### src/rtl/risc16_mc_core.sv
// risc16_mc_core: multi-cycle RiSC-16 core (8 opcodes, 16-bit instructions)
// with a DATA_W-wide datapath, a req/ack memory port that tolerates wait
// states, and a terminal HALT state.
// Optional feature macro: RISC16_PERF_EN builds the retired-instruction
// counter behind instret; without it instret is tied to zero.
module risc16_mc_core #(
    parameter int DATA_W     = 16,
    parameter int PC_W       = 16,
    parameter int PROG_START = 'h00FF
) (
    input  logic              clk,
    input  logic              rst,
    output logic              mem_req,
    output logic              mem_we,
    output logic [PC_W-1:0]   mem_addr,
    output logic [DATA_W-1:0] mem_wdata,
    input  logic [DATA_W-1:0] mem_rdata,
    input  logic              mem_ack,
    output logic              halted,
    output logic [31:0]       instret
);

    typedef enum logic [1:0] {S_FETCH, S_EXEC, S_MEM, S_HALT} state_t;

    localparam logic [2:0] OP_ADD  = 3'd0, OP_ADDI = 3'd1, OP_NAND = 3'd2, OP_LUI  = 3'd3,
                           OP_SW   = 3'd4, OP_LW   = 3'd5, OP_BEQ  = 3'd6, OP_JALR = 3'd7;

    state_t            state, state_d;
    logic [PC_W-1:0]   pc, pc_d, addr_d;
    logic [15:0]       ir, ir_d;
    logic              req_d, we_d;
    logic [DATA_W-1:0] wdata_d;
    logic [DATA_W-1:0] gpr [8];

    logic              wr_en;
    logic [DATA_W-1:0] wr_data;

    // instruction fields
    logic [2:0]        op, ra, rb, rc;
    logic [6:0]        imm7;
    logic [DATA_W-1:0] ra_val, rb_val, rc_val, simm_d;
    logic [PC_W-1:0]   pc_inc, simm_p, br_tgt, eff_addr;

    assign op     = ir[15:13];
    assign ra     = ir[12:10];
    assign rb     = ir[9:7];
    assign rc     = ir[2:0];
    assign imm7   = ir[6:0];
    // r0 is never written, so it reads back as its reset value of zero
    assign ra_val = gpr[ra];
    assign rb_val = gpr[rb];
    assign rc_val = gpr[rc];
    assign simm_d = {{(DATA_W-7){imm7[6]}}, imm7};
    assign simm_p = {{(PC_W-7){imm7[6]}}, imm7};
    assign pc_inc = pc + 1'b1;
    assign br_tgt = pc_inc + simm_p;
    assign eff_addr = PC_W'(rb_val + simm_d);

    assign halted = (state == S_HALT);

    // next state, next bus request and register write for the current state
    always_comb begin
        state_d = state;
        pc_d    = pc;
        ir_d    = ir;
        req_d   = mem_req;
        we_d    = mem_we;
        addr_d  = mem_addr;
        wdata_d = mem_wdata;
        wr_en   = 1'b0;
        wr_data = '0;
        case (state)
            S_FETCH: begin
                if (!mem_req) begin
                    // first fetch after reset: raise the request
                    req_d  = 1'b1;
                    we_d   = 1'b0;
                    addr_d = pc;
                end else if (mem_ack) begin
                    ir_d    = mem_rdata[15:0];
                    req_d   = 1'b0;
                    state_d = S_EXEC;
                end
            end
            S_EXEC: begin
                state_d = S_FETCH;
                pc_d    = pc_inc;
                case (op)
                    OP_ADD:  begin wr_en = 1'b1; wr_data = rb_val + rc_val;    end
                    OP_ADDI: begin wr_en = 1'b1; wr_data = rb_val + simm_d;    end
                    OP_NAND: begin wr_en = 1'b1; wr_data = ~(rb_val & rc_val); end
                    OP_LUI:  begin wr_en = 1'b1; wr_data = {ir[9:0], {(DATA_W-10){1'b0}}}; end
                    OP_SW, OP_LW: begin
                        state_d = S_MEM;
                        pc_d    = pc;
                    end
                    OP_BEQ:  if (ra_val == rb_val) pc_d = br_tgt;
                    OP_JALR: begin
                        if (imm7 == 7'd0) begin
                            // link uses the pre-jump pc, target is rB read before the write
                            wr_en   = 1'b1;
                            wr_data = DATA_W'(pc_inc);
                            pc_d    = rb_val[PC_W-1:0];
                        end else begin
                            state_d = S_HALT;
                            pc_d    = pc;
                        end
                    end
                    default: ;
                endcase
                // every EXEC exit except HALT starts a bus transaction right away
                if (state_d == S_FETCH) begin
                    req_d  = 1'b1;
                    we_d   = 1'b0;
                    addr_d = pc_d;
                end else if (state_d == S_MEM) begin
                    req_d   = 1'b1;
                    we_d    = (op == OP_SW);
                    addr_d  = eff_addr;
                    wdata_d = ra_val;
                end
            end
            S_MEM: begin
                if (mem_ack) begin
                    if (!mem_we) begin
                        wr_en   = 1'b1;
                        wr_data = mem_rdata;
                    end
                    pc_d    = pc_inc;
                    state_d = S_FETCH;
                    req_d   = 1'b1;
                    we_d    = 1'b0;
                    addr_d  = pc_inc;
                end
            end
            S_HALT: req_d = 1'b0;
            default: state_d = S_FETCH;
        endcase
    end

    // architectural state, registered bus outputs and register file
    always_ff @(posedge clk) begin
        if (rst) begin
            state     <= S_FETCH;
            pc        <= PC_W'(PROG_START);
            ir        <= '0;
            mem_req   <= 1'b0;
            mem_we    <= 1'b0;
            mem_addr  <= '0;
            mem_wdata <= '0;
            for (int i = 0; i < 8; i++) gpr[i] <= '0;
        end else begin
            state     <= state_d;
            pc        <= pc_d;
            ir        <= ir_d;
            mem_req   <= req_d;
            mem_we    <= we_d;
            mem_addr  <= addr_d;
            mem_wdata <= wdata_d;
            if (wr_en && ra != 3'd0) gpr[ra] <= wr_data;
        end
    end

`ifdef RISC16_PERF_EN
    logic [31:0] instret_q;
    logic        retire;
    // EXEC->FETCH covers every non-memory op; HALT never reaches FETCH
    assign retire = (state == S_EXEC && state_d == S_FETCH) || (state == S_MEM && mem_ack);

    // retired-instruction counter, wraps at 2^32
    always_ff @(posedge clk) begin
        if (rst)         instret_q <= '0;
        else if (retire) instret_q <= instret_q + 32'd1;
    end
    assign instret = instret_q;
`else
    assign instret = 32'd0;
`endif

endmodule

### config.mk
export PLATFORM = asap7
export DESIGN_NAME = risc16_mc_core
export DESIGN_NICKNAME = d
export VERILOG_FILES = /design/src/rtl/risc16_mc_core.sv
export SDC_FILE = /design/constraint.sdc
export NUM_CORES = 1
export LEC_CHECK = 0
export BUFFER_PORTS_ARGS = -buffer_cell BUFx2_ASAP7_75t_R
export CAP_MARGIN = 20
export CORE_ASPECT_RATIO = 1.1
export CORE_UTILIZATION = 38
export CORNER = TC
export DETAILED_ROUTE_END_ITERATION = 7
export HOLD_SLACK_MARGIN = 3.0
export PLACE_DENSITY = 0.63
export SLEW_MARGIN = 20
export SYNTH_ARGS = -nofsm -noshare
export SYNTH_HDL_FRONTEND = slang
export SYNTH_SLANG_ARGS = --single-unit
### constraint.sdc
# times in ps, capacitances in fF
create_clock -name clk -period 705 [get_ports clk]
set_clock_uncertainty 15 [all_clocks]
set_input_delay 70.5 -clock clk [delete_from_list [all_inputs] [get_ports clk]]
set_output_delay 70.5 -clock clk [all_outputs]
set_load 1 [all_outputs]
==> results of run 1 <==
metal layers:
metal / up-vias / routed length [um] / share of wire (%)
M7: - / 0 / 0
M6: 0 / 0 / 0
M5: 0 / 168 / 2.5
M4: 145 / 659 / 9.7
M3: 1351 / 3530 / 52
M2: 11007 / 2440 / 36
M1: 7106 / - / -
worst reg2reg max path, stage by stage (launching register included):
cell and delay [ps]:
DFFHQNx1 96, NOR2x1 68, BUFx3 46, AO222x2 64, INVx1 32, FAx1 33
MAJx2 42, OAI22x1 23, AND2x2 31, AO21x1 26, AO21x1 22, XNOR2x2 40
AO221x2 48, AO32x1 38
synthesized netlist by cell type, types with 3 or more instances:
library cell / instances / area (um^2)
AO211x2: 43 / 10.0
BUFx3: 16 / 1.40
XOR2x2: 26 / 4.17
NAND3x1: 3 / 0.481
BUFx4: 6 / 0.612
BUFx2: 178 / 13.0
NAND2x1: 90 / 7.87
MAJx2: 14 / 1.84
AND3x1: 48 / 4.20
FAx1: 4 / 0.816
AOI21x1: 18 / 2.10
OA22x2: 8 / 1.17
OR4x1: 18 / 1.84
NOR2x1: 56 / 4.90
OR2x2: 43 / 3.76
AO22x1: 8 / 1.05
OAI21x1: 108 / 12.6
AOI211x1: 15 / 2.62
INVx2: 3 / 0.175
BUFx4f: 8 / 0.933
AND2x2: 192 / 16.8
AO32x1: 30 / 3.50
AO21x1: 186 / 16.3
AO31x2: 7 / 1.63
DFFHQNx1: 189 / 55.1
AND4x1: 17 / 1.74
NAND2x2: 7 / 1.02
AO221x1: 43 / 6.27
XNOR2x2: 74 / 11.9
OR4x2: 3 / 0.350
OA222x2: 5 / 0.875
OA31x2: 44 / 9.62
OR3x1: 71 / 6.21
OAI22x1: 10 / 1.46
BUFx6f: 6 / 0.875
INVx1: 124 / 5.42
AO222x2: 45 / 7.87
OA21x2: 150 / 15.3
AOI22x1: 3 / 0.437
NOR3x1: 4 / 0.642
OA211x2: 58 / 6.77
OR5x1: 6 / 0.700
AOI221x1: 6 / 1.22
how the worst max path moves through the flow:
stage                                      endpoint  slack, ps
after floorplan            gpr[1][12]$_SDFFCE_PN0P_        151
after global placement          pc[10]$_SDFFE_PP0P_         93
after detailed placement   gpr[4][12]$_SDFFCE_PN0P_         89
after CTS                  gpr[2][14]$_SDFFCE_PN0P_         85
after global routing      mem_addr[14]$_SDFFE_PP0P_         68
final                      gpr[2][14]$_SDFFCE_PN0P_         78
state kept, by name (all words and copies together) (netlist names), named ones only:
register / cells
mem_wdata: 16
mem_we: 1
state: 2
mem_req: 1
pc: 16
gpr: 112
mem_addr: 16
ir: 16
final cells by class:
cell class	instances	area share, %
Clock buffer	21	2.64
Clock inverter	10	0.717
Inverter	128	2.21
Multi-Input combinational cell	1477	66.7
Sequential cell	189	21.3
Tap cell	198	2.23
Tie cell	32	0.542
Timing Repair Buffer	114	3.60
per-stage QoR:
step	hold slack (ps)	setup slack [ps]	instances	cell area, um^2	utilization (%)
2_1_floorplan	41.3	151	2042	252	-
5_1_grt	3.95	68.0	2169	258	39.6
6_report	8.88	78.3	2169	258	39.6
4_1_cts	3.26	84.6	2163	258	39.5
3_5_place_dp	43.6	88.9	2127	249	38.1
3_3_place_gp	43.1	93.2	2127	249	38.1
logic make-up (layout without fill, tap and decap cells):
kind of cell | after synthesis | count (layout) | share of synthesized area (%)
AO/OA/AOI/OAI | 792 | 792 | 40.6
XOR/XNOR | 102 | 102 | 6.55
adder cells (fa/ha/maj) | 18 | 18 | 1.06
buffers and inverters | 344 | 273 | 9.13
flip-flops | 189 | 189 | 22.0
other | 1 | 32 | 0.0175
AND/OR/NAND/NOR | 565 | 565 | 20.6
power by group through the flow:
stage	sequential (uW)	clock, uW	combinational [uW]
after floorplan	346	0	270
after global placement	351	0	291
after detailed placement	351	0	293
after CTS	341	378	294
after global routing	341	388	308
final	341	375	298
==> impl_metrics.py, run 1 <==
metrics = {
    "timing": {
        "post-route-period-util_pct": 88.9,
        "finalCriticalPeriod_ps": 627,
        "fmaxAchievable_ghz": 1.60,
        "tightestPinTransition_ps": 229,
        "slew_headroom_pct": 28.6,
        "setup_violations": 0,
        "drv_slew": 0,
        "rsz0062_at_grt": "false",
        "finalHoldViolCount": 0,
        "fin_tns_setup_ps": 0,
    },
    "cells_and_area": {
        "nets": 1982,
        "multi_input_area_um2": 172,
        "final_common_cell": "AND2x2",
        "fillers": 3019,
        "drive_gt1_share_pct": 44.7,
        "layout_common_cells": "AND2x2 (192), AO21x1 (186), DFFHQNx1 (186)",
        "diodes": 0,
        "area_delta_synth_final_pct": 3.19,
        "regArea_um2": 55.2,
    },
    "floorplan": {
        "die_h_um": 28.9,
        "num_rows": 99,
        "die_area_um2": 766,
        "die_w_um": 26.5,
        "io_pins": 86,
        "fp.coreArea_um2": 652,
        "initial_core_util_pct": 38.4,
    },
    "setup_path": {
        "rrSetupSlack_ps": 78,
        "path_cells": "NOR2x1 -> BUFx3 -> AO222x2 -> INVx1 -> FAx1 -> MAJx2 -> OAI22x1 -> AND2x2 -> AO21x1 -> AO21x1 -> XNOR2x2 -> AO221x2 -> AO32x1",
        "max_stage_delay_ps": 96,
        "critPathKind": "reg -> reg",
        "path_common_cell": "AO21x1",
        "reg2regPathDepth": 13,
        "cp-start-kind": "flop",
        "path_delay_family": "compound AO/OA/AOI/OAI gates",
        "cp_slowest_cell": "DFFHQNx1",
        "worst-path-stages": 13,
        "cp.arrival_ps": 691,
        "cp_max_fo": 11,
        "crit_path_end_kind": "flop",
        "cp_data_required_time_ps": 769,
        "cp.buffers_inverters": 2,
        "r2r_end": "gpr[2][14]$_SDFFCE_PN0P_",
    },
    "synth": {
        "synth_cell_types": 57,
        "postSynthCellCount": 2011,
        "synth_warnings": 1,
        "syn_avg_cell_area_um2": 0.124,
        "postSynth.asyncResetShare_pct": 0,
        "ys_seq_area_share_pct": 22.0,
        "syn_area_um2": 250,
        "ys.flop_type": "DFFHQNx1",
        "synth-seq-cells": 189,
    },
    "route": {
        "num_vias": 19609,
        "routedWlPerCell_um": 3.13,
        "wirelength_um": 6790,
        "viasPerCell": 9.04,
        "ant_nets": 0,
        "drt_first_iter_violations": 465,
        "drc": 0,
        "drtPass1Iterations": 4,
    },
    "status": {
        "outcome": "completed",
    },
    "placed_design": {
        "dpl.hpwl_um": 4980,
        "routabilityCongestion": 0.616,
        "portBuffers": 53,
    },
    "pwr": {
        "worst_ir_drop_vdd_v": 0.00225,
        "power.total_uw": 1010,
        "p_leak_uw": 0.250,
        "power.density_nw_per_um2": 3920,
        "p_switching_uw": 324,
        "p_seq_share_pct": 33.7,
        "power_frac_comb_pct": 29.4,
        "p_int_uw": 689,
        "netSwitchingFraction_pct": 32.0,
        "clkPwrFrac_pct": 37.0,
    },
    "global_route": {
        "groute.usage.overall_pct": 10.5,
        "gr-usage-m3_pct": 22.7,
        "globalRoute.busiestLayer": "M2",
        "grt_max_degree": 64,
        "grtUsagem4_pct": 2.65,
        "grt_pass1_wl_um": 9950,
        "grt-ovfl-total": 0,
        "grt_util_m2_pct": 22.9,
        "grt_pass1_vias": 16907,
    },
    "clock_network": {
        "root_buffer": "BUFx8",
        "path_clk_slew_ps": 17,
        "clock_path_buffers": 2,
        "cts_setup_buffers": 0,
        "cts.sinks": 189,
        "cts_tree": "done",
        "postCtsHoldBufs": 5,
        "ctsResizeCount": 0,
        "worstSkewPairLatency_ps": 91,
        "cts_made_buffers": 17,
        "h-tree-depth": 4,
    },
    "min_path": {
        "worstHoldEndpoint": "ir[12]$_SDFFE_PP0P_",
        "holdPathStages": 2,
        "worstHoldStart": "mem_rdata[12]",
        "worstHoldPathType": "in -> reg",
    },
    "run": {
        "drv_cap": 0,
    },
}
(Power assumes the default switching activity.)
==> run 2, diff against run 1 <==
--- a/config.mk
+++ b/config.mk
@@ -8,11 +8,11 @@
 export BUFFER_PORTS_ARGS = -buffer_cell BUFx2_ASAP7_75t_R
 export CAP_MARGIN = 20
 export CORE_ASPECT_RATIO = 1.1
-export CORE_UTILIZATION = 38
+export CORE_UTILIZATION = 57
 export CORNER = TC
 export DETAILED_ROUTE_END_ITERATION = 7
 export HOLD_SLACK_MARGIN = 3.0
-export PLACE_DENSITY = 0.63
+export PLACE_DENSITY = 0.84
 export SLEW_MARGIN = 20
 export SYNTH_ARGS = -nofsm -noshare
 export SYNTH_HDL_FRONTEND = slang
==> impl_metrics.py, run 2 (synthesis gave the netlist of run 1 again) <==
metrics = {
    "floorplan": {
        "num_rows": 81,
        "initial_core_util_pct": 57.4,
        "die_w_um": 22.0,
        "io_pins": 86,
        "die_area_um2": 527,
        "die_h_um": 24.0,
        "fp.coreArea_um2": 436,
    },
    "setup_path": {
        "r2r_end": "gpr[4][12]$_SDFFCE_PN0P_",
        "rrSetupSlack_ps": 60,
        "critPathKind": "reg -> reg",
        "path_common_cell": "MAJx2",
        "cp_max_fo": 33,
        "cp.buffers_inverters": 2,
        "reg2regPathDepth": 15,
        "cp_slowest_cell": "AOI211x1",
        "crit_path_end_kind": "flop",
        "path_cells": "BUFx6f -> AND2x2 -> AO211x2 -> AO222x2 -> OR2x2 -> FAx1 -> INVx1 -> MAJx2 -> MAJx2 -> OA211x2 -> NAND2x1 -> AO21x1 -> AOI211x1 -> AO31x2 -> NAND2x2",
        "cp-start-kind": "flop",
        "cp.arrival_ps": 695,
        "cp_data_required_time_ps": 755,
        "max_stage_delay_ps": 67,
        "path_delay_family": "compound AO/OA/AOI/OAI gates",
    },
    "pwr": {
        "clkPwrFrac_pct": 36.1,
        "power.density_nw_per_um2": 3900,
        "p_seq_share_pct": 33.9,
        "p_leak_uw": 0.251,
        "worst_ir_drop_vdd_v": 0.00218,
        "netSwitchingFraction_pct": 32.6,
        "p_int_uw": 678,
        "power_frac_comb_pct": 29.9,
        "power.total_uw": 1010,
        "p_switching_uw": 328,
    },
    "cells_and_area": {
        "nets": 1974,
        "diodes": 0,
        "layout_common_cells": "AND2x2 (192), DFFHQNx1 (187), AO21x1 (186)",
        "largest_reg_flops": 112,
        "final_common_cell": "AND2x2",
        "final_cells": 2125,
        "top_register": "gpr",
        "area_delta_synth_final_pct": 2.96,
        "drive_gt1_share_pct": 44.5,
    },
    "global_route": {
        "groute.usage.overall_pct": 14.9,
        "grt_pass1_wl_um": 9940,
        "grt_max_degree": 102,
        "grt-ovfl-total": 0,
        "grt_pass1_vias": 17456,
    },
    "route": {
        "routedWlPerCell_um": 3.18,
        "drtPass1Iterations": 4,
        "drt_first_iter_violations": 631,
        "drc": 0,
        "num_vias": 20096,
        "ant_nets": 0,
        "wirelength_um": 6760,
        "viasPerCell": 9.46,
    },
    "clock_network": {
        "cts_made_buffers": 17,
        "cts.sinks": 189,
        "h-tree-depth": 4,
        "root_buffer": "BUFx8",
        "cts_tree": "done",
        "clock_path_buffers": 2,
        "cts_setup_buffers": 0,
        "path_clk_slew_ps": 18,
        "worstSkewPairLatency_ps": 90,
    },
    "timing": {
        "drv_slew": 0,
        "tightestPinTransition_ps": 181,
        "finalHoldViolCount": 0,
        "fin_tns_setup_ps": 0,
        "fmaxAchievable_ghz": 1.55,
        "setup_violations": 0,
        "slew_headroom_pct": 43.5,
        "finalCriticalPeriod_ps": 645,
        "rsz0062_at_grt": "false",
        "post-route-period-util_pct": 91.4,
    },
    "placed_design": {
        "dpl.hpwl_um": 4900,
        "portBuffers": 53,
        "place_inst": 2086,
        "routabilityCongestion": 0.643,
    },
    "min_path": {
        "worstHoldPathType": "in -> reg",
        "worstHoldStart": "mem_rdata[2]",
        "holdPathStages": 2,
    },
    "status": {
        "outcome": "completed",
    },
    "run": {
        "drv_cap": 0,
    },
}
-- run 2: changes by cell type in the layout (fill, tap and decap cells not counted), sizes merged --
cell and change:
BUF -8, CKINVDC +2, INV -2
-- run 2: power groups by stage --
stage               sequential (uW)  clock [uW]  combinational, uW
floorplan                       346           0                270
global placement                352           0                288
detailed placement              352           0                292
CTS                             342         364                293
global route                    341         373                308
finish                          342         364                301
-- run 2: per-layer routing --
| layer | global-route usage [%] | vias up | wire [um] |
|---|---|---|---|
| M5 | 4.81 | 4 | 321 |
| M6 | 0 | 2 | 1 |
| M4 | 4.26 | 309 | 962 |
| M3 | 31.3 | 1869 | 3390 |
| M2 | 32.1 | 10822 | 2080 |
| M1 | - | 7090 | - |
| M7 | 0 | - | 1 |
-- run 2: worst max-delay path by stage --
stage	from	end	slack (ps)	depth (start not counted)
after floorplan	flop	gpr[1][12]$_SDFFCE_PN0P_	151	17
after global placement	flop	gpr[2][12]$_SDFFCE_PN0P_	96	14
after detailed placement	flop	pc[3]$_SDFFE_PP1P_	86	12
after CTS	flop	pc[3]$_SDFFE_PP1P_	82	12
after global routing	flop	gpr[4][12]$_SDFFCE_PN0P_	58	15
final	flop	gpr[4][12]$_SDFFCE_PN0P_	60	15
-- run 2: area by class of cell --
cell class	count	area [um^2]
Clock inverter	10	2.32
Clock buffer	21	6.50
Tap cell	162	4.72
Inverter	128	5.70
Sequential cell	189	55.1
Tie cell	32	1.40
Fill cell	2066	178
Timing Repair Buffer	106	9.64
Multi-Input combinational cell	1477	172
-- run 2: timing repair --
action | 4_1_cts | 5_1_grt
hold buffers | 0 | 4
setup endpoints to repair | 0 | 0
resized for setup | 0 | 0
endpoints found under the hold margin | 0 | 4
-- run 2: stage by stage --
step	instance area, um^2	setup slack (ps)	hold slack (ps)	util, %
after floorplan	252	151	41.3	-
after global placement	247	95.8	43.5	56.8
after detailed placement	247	86.4	43.7	56.8
after CTS	256	82.3	5.21	58.8
after global routing	258	57.9	5.71	59.1
final	258	60.3	9.70	59.1
==> run 3, diff against run 2 <==
--- a/config.mk
+++ b/config.mk
@@ -7,7 +7,6 @@
 export LEC_CHECK = 0
 export BUFFER_PORTS_ARGS = -buffer_cell BUFx2_ASAP7_75t_R
 export CAP_MARGIN = 20
-export CORE_ASPECT_RATIO = 1.1
 export CORE_UTILIZATION = 57
 export CORNER = TC
 export DETAILED_ROUTE_END_ITERATION = 7
==> constraint.sdc (replaced) <==
# times in ps, capacitances in fF
create_clock -name clk -period 630 [get_ports clk]
set_clock_uncertainty 15 [all_clocks]
set_input_delay 63 -clock clk [delete_from_list [all_inputs] [get_ports clk]]
set_output_delay 63 -clock clk [all_outputs]
set_load 1 [all_outputs]
==> impl_metrics.py, run 3 (synthesis gave the netlist of run 1 again) <==
metrics = {
    "global_route": {
        "grt-ovfl-total": 0,
        "globalRoute.busiestLayer": "M2",
        "grt_util_m2_pct": 31.2,
        "grt_pass1_wl_um": 9390,
        "grt_max_degree": 64,
        "groute.usage.overall_pct": 14.0,
        "gr-usage-m3_pct": 29.3,
        "grtUsagem4_pct": 3.87,
        "grt_pass1_vias": 17061,
    },
    "clock_network": {
        "clock_path_buffers": 2,
        "ctsResizeCount": 0,
        "path_clk_slew_ps": 21,
        "root_buffer": "BUFx4",
        "cts_made_buffers": 17,
        "cts_setup_buffers": 0,
        "worstSkewPairLatency_ps": 93,
        "cts_tree": "done",
        "h-tree-depth": 4,
        "cts.sinks": 189,
    },
    "cells_and_area": {
        "drive_gt1_share_pct": 45.7,
        "fillers": 2129,
        "fin_area_um2": 257,
        "largest_reg_flops": 112,
        "area_delta_synth_final_pct": 2.82,
        "regArea_um2": 55.2,
        "diodes": 0,
        "nets": 2015,
        "top_register": "gpr",
        "layout_common_cells": "AND2x2 (192), AO21x1 (186), DFFHQNx1 (186)",
        "final_common_cell": "AND2x2",
        "multi_input_area_um2": 172,
    },
    "timing": {
        "tightestPinTransition_ps": 215,
        "rsz0062_at_grt": "false",
        "fmaxAchievable_ghz": 1.65,
        "fin_tns_setup_ps": 0,
        "setup_violations": 0,
        "drv_slew": 0,
        "finalCriticalPeriod_ps": 605,
        "post-route-period-util_pct": 96.0,
        "finalHoldViolCount": 0,
        "slew_headroom_pct": 32.7,
    },
    "setup_path": {
        "crit_path_end_kind": "flop",
        "worst-path-stages": 14,
        "reg2regPathDepth": 14,
        "rrSetupSlack_ps": 25,
        "cp_data_required_time_ps": 688,
        "path_delay_family": "simple AND/OR/NAND/NOR gates",
        "path_common_cell": "BUFx3",
        "cp_max_fo": 20,
        "cp-start-kind": "flop",
        "r2r_end": "mem_addr[14]$_SDFFE_PP0P_",
        "path_cells": "BUFx3 -> AND2x2 -> AO211x2 -> AO222x2 -> BUFx3 -> XNOR2x2 -> AND4x1 -> AND5x1 -> NAND2x1 -> BUFx3 -> AO21x1 -> AND3x1 -> OR4x1 -> AOI221x1",
        "critPathKind": "reg -> reg",
        "cp.arrival_ps": 663,
        "cp_slowest_cell": "DFFHQNx1",
        "max_stage_delay_ps": 77,
        "cp.buffers_inverters": 3,
        "crit_path_end": "mem_addr[14]$_SDFFE_PP0P_",
    },
    "pwr": {
        "p_leak_uw": 0.250,
        "netSwitchingFraction_pct": 34.1,
        "p_switching_uw": 353,
        "worst_ir_drop_vdd_v": 0.00274,
        "p_int_uw": 682,
        "clkPwrFrac_pct": 30.8,
        "p_seq_share_pct": 36.7,
        "power_frac_comb_pct": 32.5,
        "power.density_nw_per_um2": 4020,
    },
    "placed_design": {
        "routabilityCongestion": 0.631,
        "portBuffers": 53,
        "place_area_um2": 249,
        "dpl.hpwl_um": 4660,
    },
    "route": {
        "drt_first_iter_violations": 689,
        "drc": 0,
        "ant_nets": 0,
        "viasPerCell": 9.22,
        "routedWlPerCell_um": 2.93,
        "num_vias": 19906,
        "drtPass1Iterations": 5,
        "wirelength_um": 6330,
    },
    "floorplan": {
        "fp.coreArea_um2": 434,
        "die_w_um": 23.0,
        "die_area_um2": 527,
        "initial_core_util_pct": 57.6,
        "io_pins": 86,
        "die_h_um": 23.0,
        "num_rows": 77,
    },
    "min_path": {
        "worstHoldPathType": "in -> reg",
        "worstHoldStart": "mem_rdata[12]",
    },
    "status": {
        "outcome": "completed",
    },
    "run": {
        "drv_cap": 0,
    },
}
## run 3: stage by stage
step / utilization [%] / total power [uW] / setup WS (ps) / instances / hold WS [ps]
final: 59.2 / 1030 / 25.3 / 2159 / 11.7
after global routing: 59.2 / 1050 / 17.8 / 2159 / 5.38
after CTS: 59.2 / 1030 / 35.8 / 2155 / 3.47
after detailed placement: 57.3 / 721 / 38.3 / 2099 / 42.8
after global placement: 57.3 / 717 / 45.4 / 2099 / 43.4
after floorplan: - / 689 / 75.7 / 2042 / 41.3
## run 3: final cells by class
class	count	share of cell area, %
multi-input cells	1477	67.0
flip-flops and latches	189	21.4
repair buffers	147	4.64
inverters	128	2.21
well taps	154	1.74
clock buffers	20	1.64
clock inverters	12	0.844
tie cells	32	0.544
## run 3: power groups by stage
stage / logic, uW / clock network (uW) / registers, uW
finish: 337 / 318 / 380
global route: 346 / 329 / 380
CTS: 331 / 318 / 380
detailed placement: 327 / 0 / 394
global placement: 324 / 0 / 394
floorplan: 302 / 0 / 387
## run 3: how the worst min path moves through the flow
stage                                to  slack, ps  cells past startpoint
2_1_floorplan  mem_addr[3]$_SDFFE_PP0P_         41                      1
6_report                           flop         12                      3
3_3_place_gp   mem_addr[3]$_SDFFE_PP0P_         43                      1
4_1_cts             ir[15]$_SDFFE_PP0P_          3                      3
5_1_grt                            flop          5                      3
3_5_place_dp   mem_addr[4]$_SDFFE_PP0P_         43                      1
## run 3: metal layers
metal / vias up / wire length, um
M1: 7172 / -
M2: 10822 / 2070
M3: 1703 / 3190
M4: 205 / 872
M5: 4 / 196
M6: 0 / 4
M7: - / 0
## run 3: what timing repair did
item                                    in CTS  in global routing
endpoints found under the hold margin       33                  4
endpoints found under the setup margin       0                  0
hold buffers                                24                  4
## run 3: tightest hold or removal path: stages
cell and delay, ps:
BUFx2 15, BUFx2 20, OA211x2 33
